`src/rtl/demux_pkg.sv`:
```
// demux_pkg: shared constants and types for the registered 1-to-16
// 20-bit demultiplexer.
package demux_pkg;

  localparam int DATA_W = 20;
  localparam int NUM_CH = 16;
  localparam int SEL_W  = 4;

  typedef logic [DATA_W-1:0] data_t;
  typedef logic [SEL_W-1:0]  sel_t;

endpackage : demux_pkg

```
`src/rtl/demux_slot.sv`:
```
// demux_slot: one-entry holding register with a valid/ready output side.
//
// Handshake: a word leaves the slot on a cycle where valid && rd_ready.
// can_accept is high when the slot is empty or is being drained this
// cycle, so a write and a drain may happen on the same edge and the slot
// sustains one word per cycle. wr_en must only be asserted while
// can_accept is high; the top level guarantees that.
module demux_slot
  import demux_pkg::*;
(
  input  logic  clk,
  input  logic  rst_n,
  input  logic  wr_en,
  input  data_t wr_data,
  input  logic  rd_ready,
  output logic  valid,
  output data_t data,
  output logic  can_accept
);

  logic  valid_q, valid_d;
  data_t data_q, data_d;

  // Next-state: a write wins over a drain; data holds after a drain.
  always_comb begin
    valid_d = valid_q;
    data_d  = data_q;
    if (wr_en) begin
      valid_d = 1'b1;
      data_d  = wr_data;
    end else if (valid_q && rd_ready) begin
      valid_d = 1'b0;
    end
  end

  // Slot registers; reset discards any held word and clears the data.
  always_ff @(posedge clk) begin
    if (!rst_n) begin
      valid_q <= 1'b0;
      data_q  <= '0;
    end else begin
      valid_q <= valid_d;
      data_q  <= data_d;
    end
  end

  assign valid      = valid_q;
  assign data       = data_q;
  assign can_accept = !valid_q || rd_ready;

endmodule : demux_slot

```
`src/rtl/demux1to16_20bit_reg.sv`:
```
// demux1to16_20bit_reg: steers one 20-bit input stream into one of 16
// output holding slots. Each slot back-pressures only traffic addressed
// to it.
//
// Input handshake: a word is taken on a cycle where in_valid && in_ready.
// in_ready depends only on the slot selected by cur_select, never on
// in_valid. in_data/in_select must be held by the producer while
// in_valid is high and in_ready is low.
//
// Build option DEMUX_AUTO_SEL_EN: when defined, in_select is ignored and
// an internal round-robin pointer (advancing by one per accepted word,
// wrapping 15 -> 0) chooses the destination. A blocked destination stalls
// the input; the pointer never skips a channel.
module demux1to16_20bit_reg
  import demux_pkg::*;
(
  input  logic                     clk,
  input  logic                     rst_n,
  input  logic                     in_valid,
  output logic                     in_ready,
  input  logic [SEL_W-1:0]         in_select,
  input  logic [DATA_W-1:0]        in_data,
  output logic [SEL_W-1:0]         cur_select,
  output logic [NUM_CH-1:0]        out_valid,
  input  logic [NUM_CH-1:0]        out_ready,
  output logic [NUM_CH*DATA_W-1:0] out_data
);

  logic [NUM_CH-1:0] slot_can_accept;
  logic [NUM_CH-1:0] slot_wr_en;
  logic              accept;

`ifdef DEMUX_AUTO_SEL_EN
  sel_t ptr_q, ptr_d;

  // Pointer advances only when a word is actually taken.
  always_comb begin
    ptr_d = ptr_q;
    if (accept) ptr_d = ptr_q + sel_t'(1);
  end

  // Round-robin destination pointer.
  always_ff @(posedge clk) begin
    if (!rst_n) ptr_q <= '0;
    else        ptr_q <= ptr_d;
  end

  assign cur_select = ptr_q;
`else
  assign cur_select = in_select;
`endif

  assign in_ready = slot_can_accept[cur_select];
  assign accept   = in_valid && in_ready;

  // One-hot write enable for the selected slot on accept.
  always_comb begin
    slot_wr_en = '0;
    if (accept) slot_wr_en[cur_select] = 1'b1;
  end

  for (genvar k = 0; k < NUM_CH; k++) begin : g_slot
    demux_slot u_slot (
      .clk        (clk),
      .rst_n      (rst_n),
      .wr_en      (slot_wr_en[k]),
      .wr_data    (in_data),
      .rd_ready   (out_ready[k]),
      .valid      (out_valid[k]),
      .data       (out_data[k*DATA_W +: DATA_W]),
      .can_accept (slot_can_accept[k])
    );
  end

endmodule : demux1to16_20bit_reg

```
`config.mk`:
```
export PLATFORM = asap7
export DESIGN_NAME = demux1to16_20bit_reg
export DESIGN_NICKNAME = d
export VERILOG_FILES = /design/src/rtl/demux_pkg.sv /design/src/rtl/demux_slot.sv /design/src/rtl/demux1to16_20bit_reg.sv
export SDC_FILE = /design/constraint.sdc
export NUM_CORES = 1
export LEC_CHECK = 0
export BUFFER_PORTS_ARGS = -buffer_cell BUFx3_ASAP7_75t_R
export CORE_ASPECT_RATIO = 0.8
export CORE_MARGIN = 2
export CORE_UTILIZATION = 50
export CORNER = TC
export DETAILED_ROUTE_END_ITERATION = 8
export PLACE_DENSITY = 0.75
export RECOVER_POWER = 50
export SLEW_MARGIN = 30
export SYNTH_ARGS = -nofsm -noshare
export SYNTH_HDL_FRONTEND = slang
export SYNTH_HIERARCHICAL = 1
export SYNTH_MINIMUM_KEEP_SIZE = 0
export SYNTH_SLANG_ARGS = --single-unit
```
`constraint.sdc`:
```
# times in ps, capacitances in fF
create_clock -name clk -period 560 [get_ports clk]
set_input_delay 84 -clock clk [delete_from_list [all_inputs] [get_ports clk]]
set_output_delay 84 -clock clk [all_outputs]
set_load 1 [all_outputs]
```
==> metrics.txt, run 1 <==
Die Ht 22.9 um; starting density of the core 0.508; # hold bufs at CTS 0; num rows 69; WL final 5780 um; # IOs 384; Worst Skew 10.9 ps; wire length on M2 2090 um; hold endpoint g_slot[9].u_slot/valid$_SDFFE_PN0P_; Slew @ Worst Pin 163 ps; Post-CTS Setup Bufs 0; Critical Path End Type output port; Vias per Instance 6.58; clk slew on worst S/H paths 26 ps; ranking of synthesized cells by area DFFHQNx1 44%, OA21x2 15%, NOR2x1 14%; Cell Count, Final, Fillers Out 2315; Yosys top cell by area DFFHQNx1; Clock Root Buffer BUFx8; kind of critical path flip-flop to output port; largest family of logic cells by synthesized area simple AND/OR/NAND/NOR gates; Leakage 291 nW; Final Hold Fails 0; most common cell in the netlist INVx1; routability cong. 0.573; worst reg2reg setup slack 172 ps; setup TNS 0 ps; Antenna Cells 0; Final Max Tran Viols 0; status finished clean; Inst Count DP 2279; Num CTS Buffers 19; vias in the first global route 13700; Period Utilization, post-route 0.774; share of cells above drive strength 1 0.509; adder-cell share of the synthesized area 0; reg2reg end g_slot[10].u_slot/data[15]$_SDFFE_PN0P_; WL/cell 2.49 um; H-tree Lvls 1; complex-gate fraction of the synthesized area 0.159; critical path cell sequence NOR2x1 > INVx1 > NAND2x1 > OA211x2 > OR4x1 > NAND3x2 > BUFx3; I/O Buffers 383; area share of the largest cell type after synthesis 0.441; Synth top cells by count 364 x INVx1, 352 x NOR2x1, 336 x DFFHQNx1, 336 x OA21x2, 320 x AND2x2; gr usage total 0.106; routed vias 15200; Worst setup SP type flip-flop; Clk Latency, worst-skew pair 93 ps; CP required 476 ps; max cap viols 0; Yosys warnings 48; Critical-path top delay cell OR4x1; Die Area 631 sq um; fin crit period 433 ps; initial DRC count 293; worst vdd ir 2320 uV; First-pass DRT Iterations 4; wire length of the first global-routing pass 8360 um; PwrDens 5310 nW/um^2; Reg-to-Reg Start g_slot[9].u_slot/valid$_SDFFE_PN0P_; RSZ-0062 raised after global routing false; largest net degree at the start of global routing 151; Setup-failing EPs final 0; Hold Path Stages 3; CTS tree done; top_reg_cell synth DFFHQNx1; FMAX 2310 MHz; sequential fraction of the synthesis area 0.441; post-route ant nets 0; CTS Sinks 336; Worst Path Max Fanout 5; wire length on M4 620 um; PostCTS Resize Cnt 0; Hold Path Class input port to flip-flop; net count after synthesis 1883; Simple-Gate Fraction of Synth Area 0.273; Seq cells post-synth 336; total core area 438 sq um; detailed placer's ending HPWL 4060 um; area growth from synthesis to layout 14.1%; Chip Width 27.6 um; # nets final 2207; Syn Std Cell Area 222 sq um; M3 WL 2760 um; Slew Limit Headroom 0.491; grt ovf 0; Avg Inst Size Synth 0.121 sq um; Post-route DRC 0; HP Start out_ready[9]; Worst EP arrival 349 ps; Mapped Cells 1840; Clock Tree Buf Depth 3; Unique masters post-synth 15; worst-case reg-to-reg path depth 9; ys async rst share 0; xor/xnor share of the synthesized area 0; Critical Path Max Stage Delay 64 ps
placed cells by master, fill, tap and decap left out, types with 6 or more instances in the layout:
cell type,synthesis,layout
AND2x2,320,320
BUFx16f,0,16
BUFx2,36,339
BUFx3,2,63
BUFx4f,0,6
DFFHQNx1,336,336
INVx1,364,364
NAND2x1,10,10
NOR2x1,352,352
OA211x2,8,8
OA21x2,336,336
layout make-up:
cell class | count | area [sq um]
timing repair buffer | 407 | 31.6
tap | 138 | 4.02
sequential | 336 | 98.0
fill | 2425 | 184
clock inverter | 4 | 0.773
inverter | 364 | 15.9
multi-input combinational | 1036 | 96.1
clock buffer | 30 | 7.25
critical path, delay by kind of cell (launching register included):
kind | cells | cell delay (ps)
and+or+nand+nor | 4 | 121
AOI/OAI and AO/OA | 1 | 37
DFF | 1 | 61
buffers and inverters | 2 | 37
flip-flops by register name (all words and copies together) (netlist names):
name                 cells
g_slot.u_slot/data     320
g_slot.u_slot/valid     16
worst max path at each step:
stage                                        startpoint                                     end  slack, ps  depth (start not counted)
CTS                 g_slot[0].u_slot/valid$_SDFFE_PN0P_                                in_ready        120                          7
detailed placement                         out_ready[1]  g_slot[1].u_slot/data[15]$_SDFFE_PN0P_        148                         10
global placement                           out_ready[1]  g_slot[1].u_slot/data[15]$_SDFFE_PN0P_        149                         10
finish              g_slot[9].u_slot/valid$_SDFFE_PN0P_                                in_ready        127                          7
floorplan                                  in_select[0]  g_slot[4].u_slot/data[15]$_SDFFE_PN0P_        232                          9
global route        g_slot[1].u_slot/valid$_SDFFE_PN0P_                                in_ready        112                          7
report_power, final:
part	internal (mW)	switching, mW
Combinational	0.0338	0.0528
Clock	0.273	0.259
Sequential	0.722	0.00581
kinds of logic (layout without fill, tap and decap cells):
group	count (synthesis)	in the layout
AOI/OAI and AO/OA	345	345
buffers and inverters	468	805
and+or+nand+nor	691	691
DFF	336	336
through the flow:
step,cell area (sq um),setup slack [ps],utilization,power [mW],hold slack (ps)
after floorplan,222,232,-,0.806,70.4
after global placement,250,149,0.571,0.843,72.1
after detailed placement,250,148,0.571,0.844,72.1
after CTS,258,120,0.589,1.36,21.1
after global routing,254,112,0.580,1.37,19.1
final,254,127,0.580,1.35,21.0
routing by layer:
| layer | global-route usage | part of all wire |
|---|---|---|
| M5 | 0.0351 | 0.054 |
| M7 | 0 | 0 |
| M6 | 0 | 0 |
| M4 | 0.0444 | 0.11 |
| M2 | 0.220 | 0.36 |
| M3 | 0.215 | 0.48 |
No activity file was read; power rests on OpenSTA's default activity.
==> run 2: changes to the inputs <==
--- a/config.mk
+++ b/config.mk
@@ -5,13 +5,14 @@
 export SDC_FILE = /design/constraint.sdc
 export NUM_CORES = 1
 export LEC_CHECK = 0
+export ABC_AREA = 1
 export BUFFER_PORTS_ARGS = -buffer_cell BUFx3_ASAP7_75t_R
 export CORE_ASPECT_RATIO = 0.8
 export CORE_MARGIN = 2
 export CORE_UTILIZATION = 50
 export CORNER = TC
 export DETAILED_ROUTE_END_ITERATION = 8
-export PLACE_DENSITY = 0.75
+export PLACE_DENSITY = 0.76
 export RECOVER_POWER = 50
 export SLEW_MARGIN = 30
 export SYNTH_ARGS = -nofsm -noshare
==> constraint.sdc (replaced) <==
# times in ps, capacitances in fF
create_clock -name clk -period 377 [get_ports clk]
set_input_delay 56.55 -clock clk [delete_from_list [all_inputs] [get_ports clk]]
set_output_delay 56.55 -clock clk [all_outputs]
set_load 1 [all_outputs]
==> run 2 against run 1 <==
Critical path depth rose by 5. Cell area up 20%. Sequential power up 50%. Die area increased by 23%. Critical path type is now flip-flop to flip-flop. Highest routed layer unchanged.
==> metrics.txt, run 2 <==
M2 Use GR 0.204 (-0.0158); worst-case reg-to-reg path depth 12 (+3); WL final 6270 um (+8.6%); Antenna Cells 0 (unchanged); top_reg_cell synth DFFHQNx1; Final Cell Area 305 sq um (+20%); # nets final 2295 (+4.0%); most common cell in the netlist NOR2x2; PwrDens 7090 nW/um^2 (+34%); kind of critical path flip-flop to flip-flop; ys async rst share 0 (unchanged); CP required 449 ps (-27 ps); Hold Path Stages 5 (+2); FMAX 2750 MHz; Clk Latency, worst-skew pair 92 ps (about the same); Slew @ Worst Pin 198 ps (+35.3 ps); clk slew on worst S/H paths 20 ps (-6 ps); Final Max Tran Viols 0 (unchanged); total core area 560 sq um (+28%); largest net degree at the start of global routing 80 (-47%); worst vdd ir 4260 uV (+84%); Post-route DRC 0 (unchanged); logic gate share of total power 0.100 (+0.036); Seq cells post-synth 336 (unchanged); detailed placer's ending HPWL 4790 um (+18%); routability cong. 0.554 (-3.4%); sequential share of power 0.502 (-0.039); CTS Sinks 336 (unchanged); sequential fraction of the synthesis area 0.345 (-0.0951); First-pass DRT Iterations 4 (unchanged); Unique masters post-synth 15 (unchanged); busiest grt layer M2; wire length of the first global-routing pass 9340 um (+12%); Clock Tree Buf Depth 3 (unchanged); vias in the first global route 15600 (+14%); grt ovf 0 (unchanged); Yosys top cell by area DFFHQNx1; ranking of synthesized cells by area DFFHQNx1 35%, NOR2x2 31%, OAI21x1 13%; HP Start out_ready[13]; WL/cell 2.55 um (+2.1%); status finished clean; Switching Share 0.253 (+0.0170); Num CTS Buffers 20 (+1); Clock Root Buffer BUFx8; net count after synthesis 1965 (+4.4%); setup TNS 0 ps (unchanged); Post-CTS Setup Bufs 0 (unchanged); Die Ht 25.3 um (+11%); I/O Buffers 383 (unchanged); Vias per Instance 6.68 (+1.6%); Yosys warnings 48 (unchanged); Period Utilization, post-route 0.966; hold_ws 11.4 ps (-9.64 ps); Hold Path Class input port to flip-flop; Setup-failing EPs final 0 (unchanged); internal power 1.62 mW (+57%); Worst EP arrival 436 ps (+86 ps); CTS tree done; placed inst area 300 sq um (+20%); # IOs 384 (unchanged); routed vias 16400 (+8.0%); H-tree Lvls 1 (unchanged); initial DRC count 242 (-17%); Mapped Cells 1922 (+4.5%); max cap viols 0 (unchanged); Avg Inst Size Synth 0.148 sq um (+22%); Syn Std Cell Area 284 sq um (+28%); Leakage 319 nW (+9.7%); commonest non-fill, non-tap cell in the layout NOR2x2; Reg-to-Reg Start g_slot[8].u_slot/valid$_SDFFE_PN0P_; most frequent cells in the layout 609 x NOR2x2, 369 x INVx1, 336 x DFFHQNx1; clock power share 0.398 (+0.003); share of cells above drive strength 1 0.490 (-0.0196); reg2reg end g_slot[3].u_slot/data[19]$_SDFFE_PN0P_; Chip Width 30.6 um (+11%); Slew Limit Headroom 0.380 (-0.110); fin crit period 364 ps; Synth top cells by count 609 x NOR2x2, 369 x INVx1, 336 x DFFHQNx1, 325 x OAI21x1, 80 x BUFx12f; num rows 78 (+13%); GRT M3 Usage 0.201 (-0.0142); Final Hold Fails 0 (unchanged); Critical Path End Type flip-flop; max reg flops 320 (unchanged); GR M4 Demand/Resource 0.0315 (-0.0129); area share of the largest cell type after synthesis 0.345 (-0.0951); starting density of the core 0.507 (-0.00136); Worst setup SP type flip-flop; Worst Skew 10.3 ps (-0.591 ps); area growth from synthesis to layout 7.69%; gr usage total 0.0958 (-0.00987); PostCTS Resize Cnt 0 (unchanged); hold endpoint g_slot[13].u_slot/valid$_SDFFE_PN0P_; post-route ant nets 0 (unchanged); Worst Path Max Fanout 21 (+16); worst reg2reg setup slack 13 ps (-159 ps); RSZ-0062 raised after global routing true; Die Area 775 sq um (+23%); Switch Pwr 0.547 mW (+72%)
## run 2: changes by cell type after synthesis, moves of 40 or more
cell,delta
NOR2x2,+609
OAI21x1,+325
BUFx12f,+80
NAND2x1,+40
OA21x2,-336
AND2x2,-317
NOR2x1,-300
## run 2: timing repair
action                     in CTS  in global routing
setup endpoints to repair       0                 11
hold endpoints to repair       16                  0
hold buffers                   16                  0
## run 2: stage by stage
| stage | std cells | power (mW) | worst slack (ps) | utilization |
|---|---|---|---|---|
| 6_report | 2462 | 2.16 | 13.0 | 0.546 |
| 3_3_place_gp | 2409 | 1.34 | 11.1 | 0.536 |
| 4_1_cts | 2461 | 2.18 | 19.6 | 0.554 |
| 5_1_grt | 2462 | 2.21 | -2.06 | 0.546 |
| 3_5_place_dp | 2409 | 1.34 | 6.56 | 0.536 |
| 2_1_floorplan | 1922 | 1.27 | 46.0 | - |
## run 2: critical path, stage by stage, from the launching register on
cell,delay [ps]
DFFHQNx1,50
INVx1,16
NAND2x1,18
NAND2x1,19
AOI21x1,12
OAI21x1,15
NAND2x1,14
OAI21x1,17
BUFx6f,31
NOR2x1,38
INVx8,34
NOR2x2,27
NOR2x2,14
## run 2: cell families after synthesis
kind of cell / count (synthesis) / share of synthesized area
buffers and inverters: 522 / 0.165
AOI/OAI and AO/OA: 349 / 0.144
and+or+nand+nor: 715 / 0.346
DFF: 336 / 0.345
## run 2: worst max path at each step
stage | startpoint | end | cells after the start | slack, ps
final | g_slot[8].u_slot/valid$_SDFFE_PN0P_ | g_slot[3].u_slot/data[19]$_SDFFE_PN0P_ | 12 | 13
after global routing | g_slot[10].u_slot/valid$_SDFFE_PN0P_ | g_slot[3].u_slot/data[19]$_SDFFE_PN0P_ | 12 | -2
after CTS | g_slot[8].u_slot/valid$_SDFFE_PN0P_ | g_slot[12].u_slot/data[16]$_SDFFE_PN0P_ | 12 | 20
after detailed placement | in_select[0] | g_slot[12].u_slot/data[1]$_SDFFE_PN0P_ | 12 | 7
after global placement | in_select[0] | g_slot[12].u_slot/data[3]$_SDFFE_PN0P_ | 12 | 11
after floorplan | in_select[1] | g_slot[1].u_slot/data[0]$_SDFFE_PN0P_ | 13 | 46
## run 2: power groups by stage
stage	clock network, mW	logic, mW	registers [mW]
2_1_floorplan	0	0.148	1.12
3_3_place_gp	0	0.219	1.12
3_5_place_dp	0	0.221	1.12
4_1_cts	0.870	0.225	1.09
5_1_grt	0.903	0.227	1.08
6_report	0.862	0.217	1.09
## run 2: layer usage
metal / up-vias / routed length (um)
M5: 0 / 310
M4: 304 / 584
M1: 6265 / -
M2: 8998 / 2220
M6: 0 / 0
M7: - / 0
M3: 879 / 3150
## run 2: final cells by class
cell class                      count  area [sq um]
Timing Repair inverter              1        0.0875
Clock inverter                      4         0.292
Clock buffer                       32          8.54
Multi-Input combinational cell   1064           139
Sequential cell                   336          98.0
Fill cell                        2798           254
Timing Repair Buffer              442          35.4
Inverter                          387          18.6
Tap cell                          196          5.72
==> run 3: changes to the inputs <==
--- a/config.mk
+++ b/config.mk
@@ -12,11 +12,10 @@
 export CORE_UTILIZATION = 50
 export CORNER = TC
 export DETAILED_ROUTE_END_ITERATION = 8
-export PLACE_DENSITY = 0.76
+export PLACE_DENSITY = 0.74
 export RECOVER_POWER = 50
+export SETUP_SLACK_MARGIN = 50.0
 export SLEW_MARGIN = 30
 export SYNTH_ARGS = -nofsm -noshare
 export SYNTH_HDL_FRONTEND = slang
-export SYNTH_HIERARCHICAL = 1
-export SYNTH_MINIMUM_KEEP_SIZE = 0
 export SYNTH_SLANG_ARGS = --single-unit
==> constraint.sdc (replaced) <==
# times in ps, capacitances in fF
create_clock -name clk -period 435 [get_ports clk]
set_input_delay 65.25 -clock clk [delete_from_list [all_inputs] [get_ports clk]]
set_output_delay 65.25 -clock clk [all_outputs]
set_load 1 [all_outputs]
==> run 3 against run 2 <==
Synthesized cell count up 5.0%. Global-route usage up 1.9 points. Die area down 2.2%. Wire length grew 20%. Register-to-register slack improved by 69 ps. Cell area is 1.3% lower. Critical endpoint is now g_slot[3].u_slot.data[7]$_SDFFE_PN0P_. Combinational power up 23%. Highest routed layer is now M6. Flip-flop and latch count is the same.
==> metrics.txt, run 3 <==
Synth top cells by count 361 x INVx1, 336 x DFFHQNx1, 327 x OAI21x1, 326 x AOI21x1, 320 x NAND3x1; share of cells above drive strength 1 0.224 (-0.266); Syn Std Cell Area 276 sq um (-2.6%); Worst Skew 10.1 ps (-0.126 ps); CTS tree done; wire length on M4 849 um (+45%); PwrDens 6250 nW/um^2 (-12%); Die Ht 25.0 um (-1.1%); Critical-path top delay cell NAND2x1; I/O Buffers 383 (unchanged); Antenna Cells 0 (unchanged); # IOs 384 (unchanged); Mapped Cells 2018 (+5.0%); gr usage total 0.115 (+0.0190); detailed placer's ending HPWL 5140 um (+7.2%); starting density of the core 0.507 (about the same); Avg Inst Size Synth 0.137 sq um (-7.3%); WL final 7500 um (+20%); net count after synthesis 2061 (+4.9%); wire length on M2 2770 um (+25%); vias in the first global route 17000 (+9.0%); Leakage 275 nW (-14%); Vias per Instance 7.85 (+17%); Worst EP arrival 444 ps (+9 ps); max cap viols 0 (unchanged); Seq cells post-synth 336 (unchanged); Critical Path Max Stage Delay 59 ps (+9 ps); Clock Root Buffer BUFx8; area share of the largest cell type after synthesis 0.355 (+0.00930); CTS Sinks 336 (unchanged); most common cell in the netlist INVx1; FF+latch area 98.0 sq um (unchanged); Slew @ Worst Pin 166 ps (-32.6 ps); FMAX 2660 MHz; Slew Limit Headroom 0.482 (+0.102); largest net degree at the start of global routing 67 (-16%); PostCTS Resize Cnt 0 (unchanged); Hold Path Class input port to flip-flop; wire length of the first global-routing pass 10800 um (+16%); Num CTS Buffers 19 (-5.0%); Setup-failing EPs final 0 (unchanged); Unique masters post-synth 17 (+2); Clock Tree Buf Depth 3 (unchanged); top_reg_cell synth DFFHQNx1; # nets final 2298 (+0.13%); H-tree Lvls 1 (unchanged); Final Max Tran Viols 0 (unchanged); Die Area 757 sq um (-2.2%); Yosys top cell by area DFFHQNx1; Post-CTS Setup Bufs 0 (unchanged); most frequent cells in the layout 361 x INVx1, 340 x BUFx2, 336 x DFFHQNx1; number of fill cells 2974 (+6.3%); # hold bufs at CTS 0 (-16); Yosys warnings 1 (-98%); RSZ-0062 raised after global routing false; CP required 503 ps (+54 ps); Clk Latency, worst-skew pair 91 ps (about the same); area growth from synthesis to layout 9.20%; Crit path max-delay family buffers and inverters; Chip Width 30.3 um (-1.1%); critical path cell sequence BUFx3 > INVx1 > NAND2x1 > BUFx2 > OAI22x1 > OAI21x1 > NAND2x1 > OAI21x1 > BUFx2 > BUFx10 > OAI21x1 > AOI21x1; WL/cell 3.05 um (+20%); area of the multi-input gates 138 sq um (-0.84%); routability cong. 0.563 (+1.6%); clk slew on worst S/H paths 19 ps (about the same); Worst Path Max Fanout 60 (+190%); commonest non-fill, non-tap cell in the layout INVx1; M3 WL 3580 um (+14%); Critical Path End Type flip-flop; setup TNS 0 ps (unchanged); grt ovf 0 (unchanged); worst vdd ir 3170 uV (-26%); Final Hold Fails 0 (unchanged); status finished clean; Buf+Inv Stages, Crit Path 5 (+2); ranking of synthesized cells by area DFFHQNx1 35%, NAND3x1 19%, OAI21x1 14%; ys async rst share 0 (unchanged); post-route ant nets 0 (unchanged); total core area 544 sq um (-2.7%); fin crit period 376 ps; total power 1.89 mW (-13%); initial DRC count 370 (+53%); num rows 77 (-1.3%); sequential fraction of the synthesis area 0.355 (+0.00930); Period Utilization, post-route 0.865; critical path's most frequent cell OAI21x1; First-pass DRT Iterations 6 (+2); routed vias 19300 (+17%); Worst setup SP type input port; max reg flops 320 (unchanged); kind of critical path input port to flip-flop; Post-route DRC 0 (unchanged)
-- run 3: cell types whose count changed after synthesis, sizes merged --
cell,change
BUF,+103
OAI22,+7
OA21,+16
OAI21,+2
AOI21,+302
INV,-24
NAND3,+320
NAND2,-43
NOR2,-586
OR2,-1
-- run 3: cell families after synthesis --
family / count (synthesis) / share of synthesized area
simple gates: 405 / 0.213
compound gates: 676 / 0.285
flops: 336 / 0.355
buf+inv: 601 / 0.147
-- run 3: area by class of cell --
class | count | share of cell area
Tap cell | 193 | 0.0187
Clock buffer | 30 | 0.0248
Sequential cell | 336 | 0.325
Clock inverter | 2 | 0.00140
Inverter | 363 | 0.0528
Timing Repair Buffer | 454 | 0.121
Multi-Input combinational cell | 1081 | 0.456
-- run 3: power by group --
part           leakage, nW  internal (mW)  switching (mW)
clock network         11.7          0.360           0.330
logic                  189         0.0523           0.213
registers             73.6          0.927         0.00244
-- run 3: through the flow --
step	cells	hold slack, ps	cell area [sq um]	worst slack [ps]	util
final	2459	14.4	302	58.6	0.554
after global routing	2459	7.88	302	45.0	0.554
after CTS	2459	12.7	307	78.0	0.563
after detailed placement	2427	63.5	299	24.0	0.549
after global placement	2427	63.2	299	29.1	0.549
after floorplan	2018	65.3	276	126	-
-- run 3: routing by layer --
layer,global-route usage,share of wire
M2,0.262,0.37
M3,0.233,0.48
M4,0.0402,0.11
M5,0.0233,0.039
M6,0,0.0012
M7,0,0
-- run 3: worst paths after layout --
kind              slack, ps                                     from                                 endpoint  depth (start not counted)
hold reg to reg          63  g_slot[15].u_slot.data[11]$_SDFFE_PN0P_  g_slot[15].u_slot.data[11]$_SDFFE_PN0P_                          3
setup reg to reg         82      g_slot[0].u_slot.valid$_SDFFE_PN0P_   g_slot[0].u_slot.data[10]$_SDFFE_PN0P_                         10
setup / recovery         59                             in_select[0]    g_slot[3].u_slot.data[7]$_SDFFE_PN0P_                         12
hold / removal           14                             out_ready[1]      g_slot[1].u_slot.valid$_SDFFE_PN0P_                          3
-- run 3: tightest hold or removal path: stages --
cell	delay (ps)
BUFx3	13
NOR2x1	15
OA21x2	27
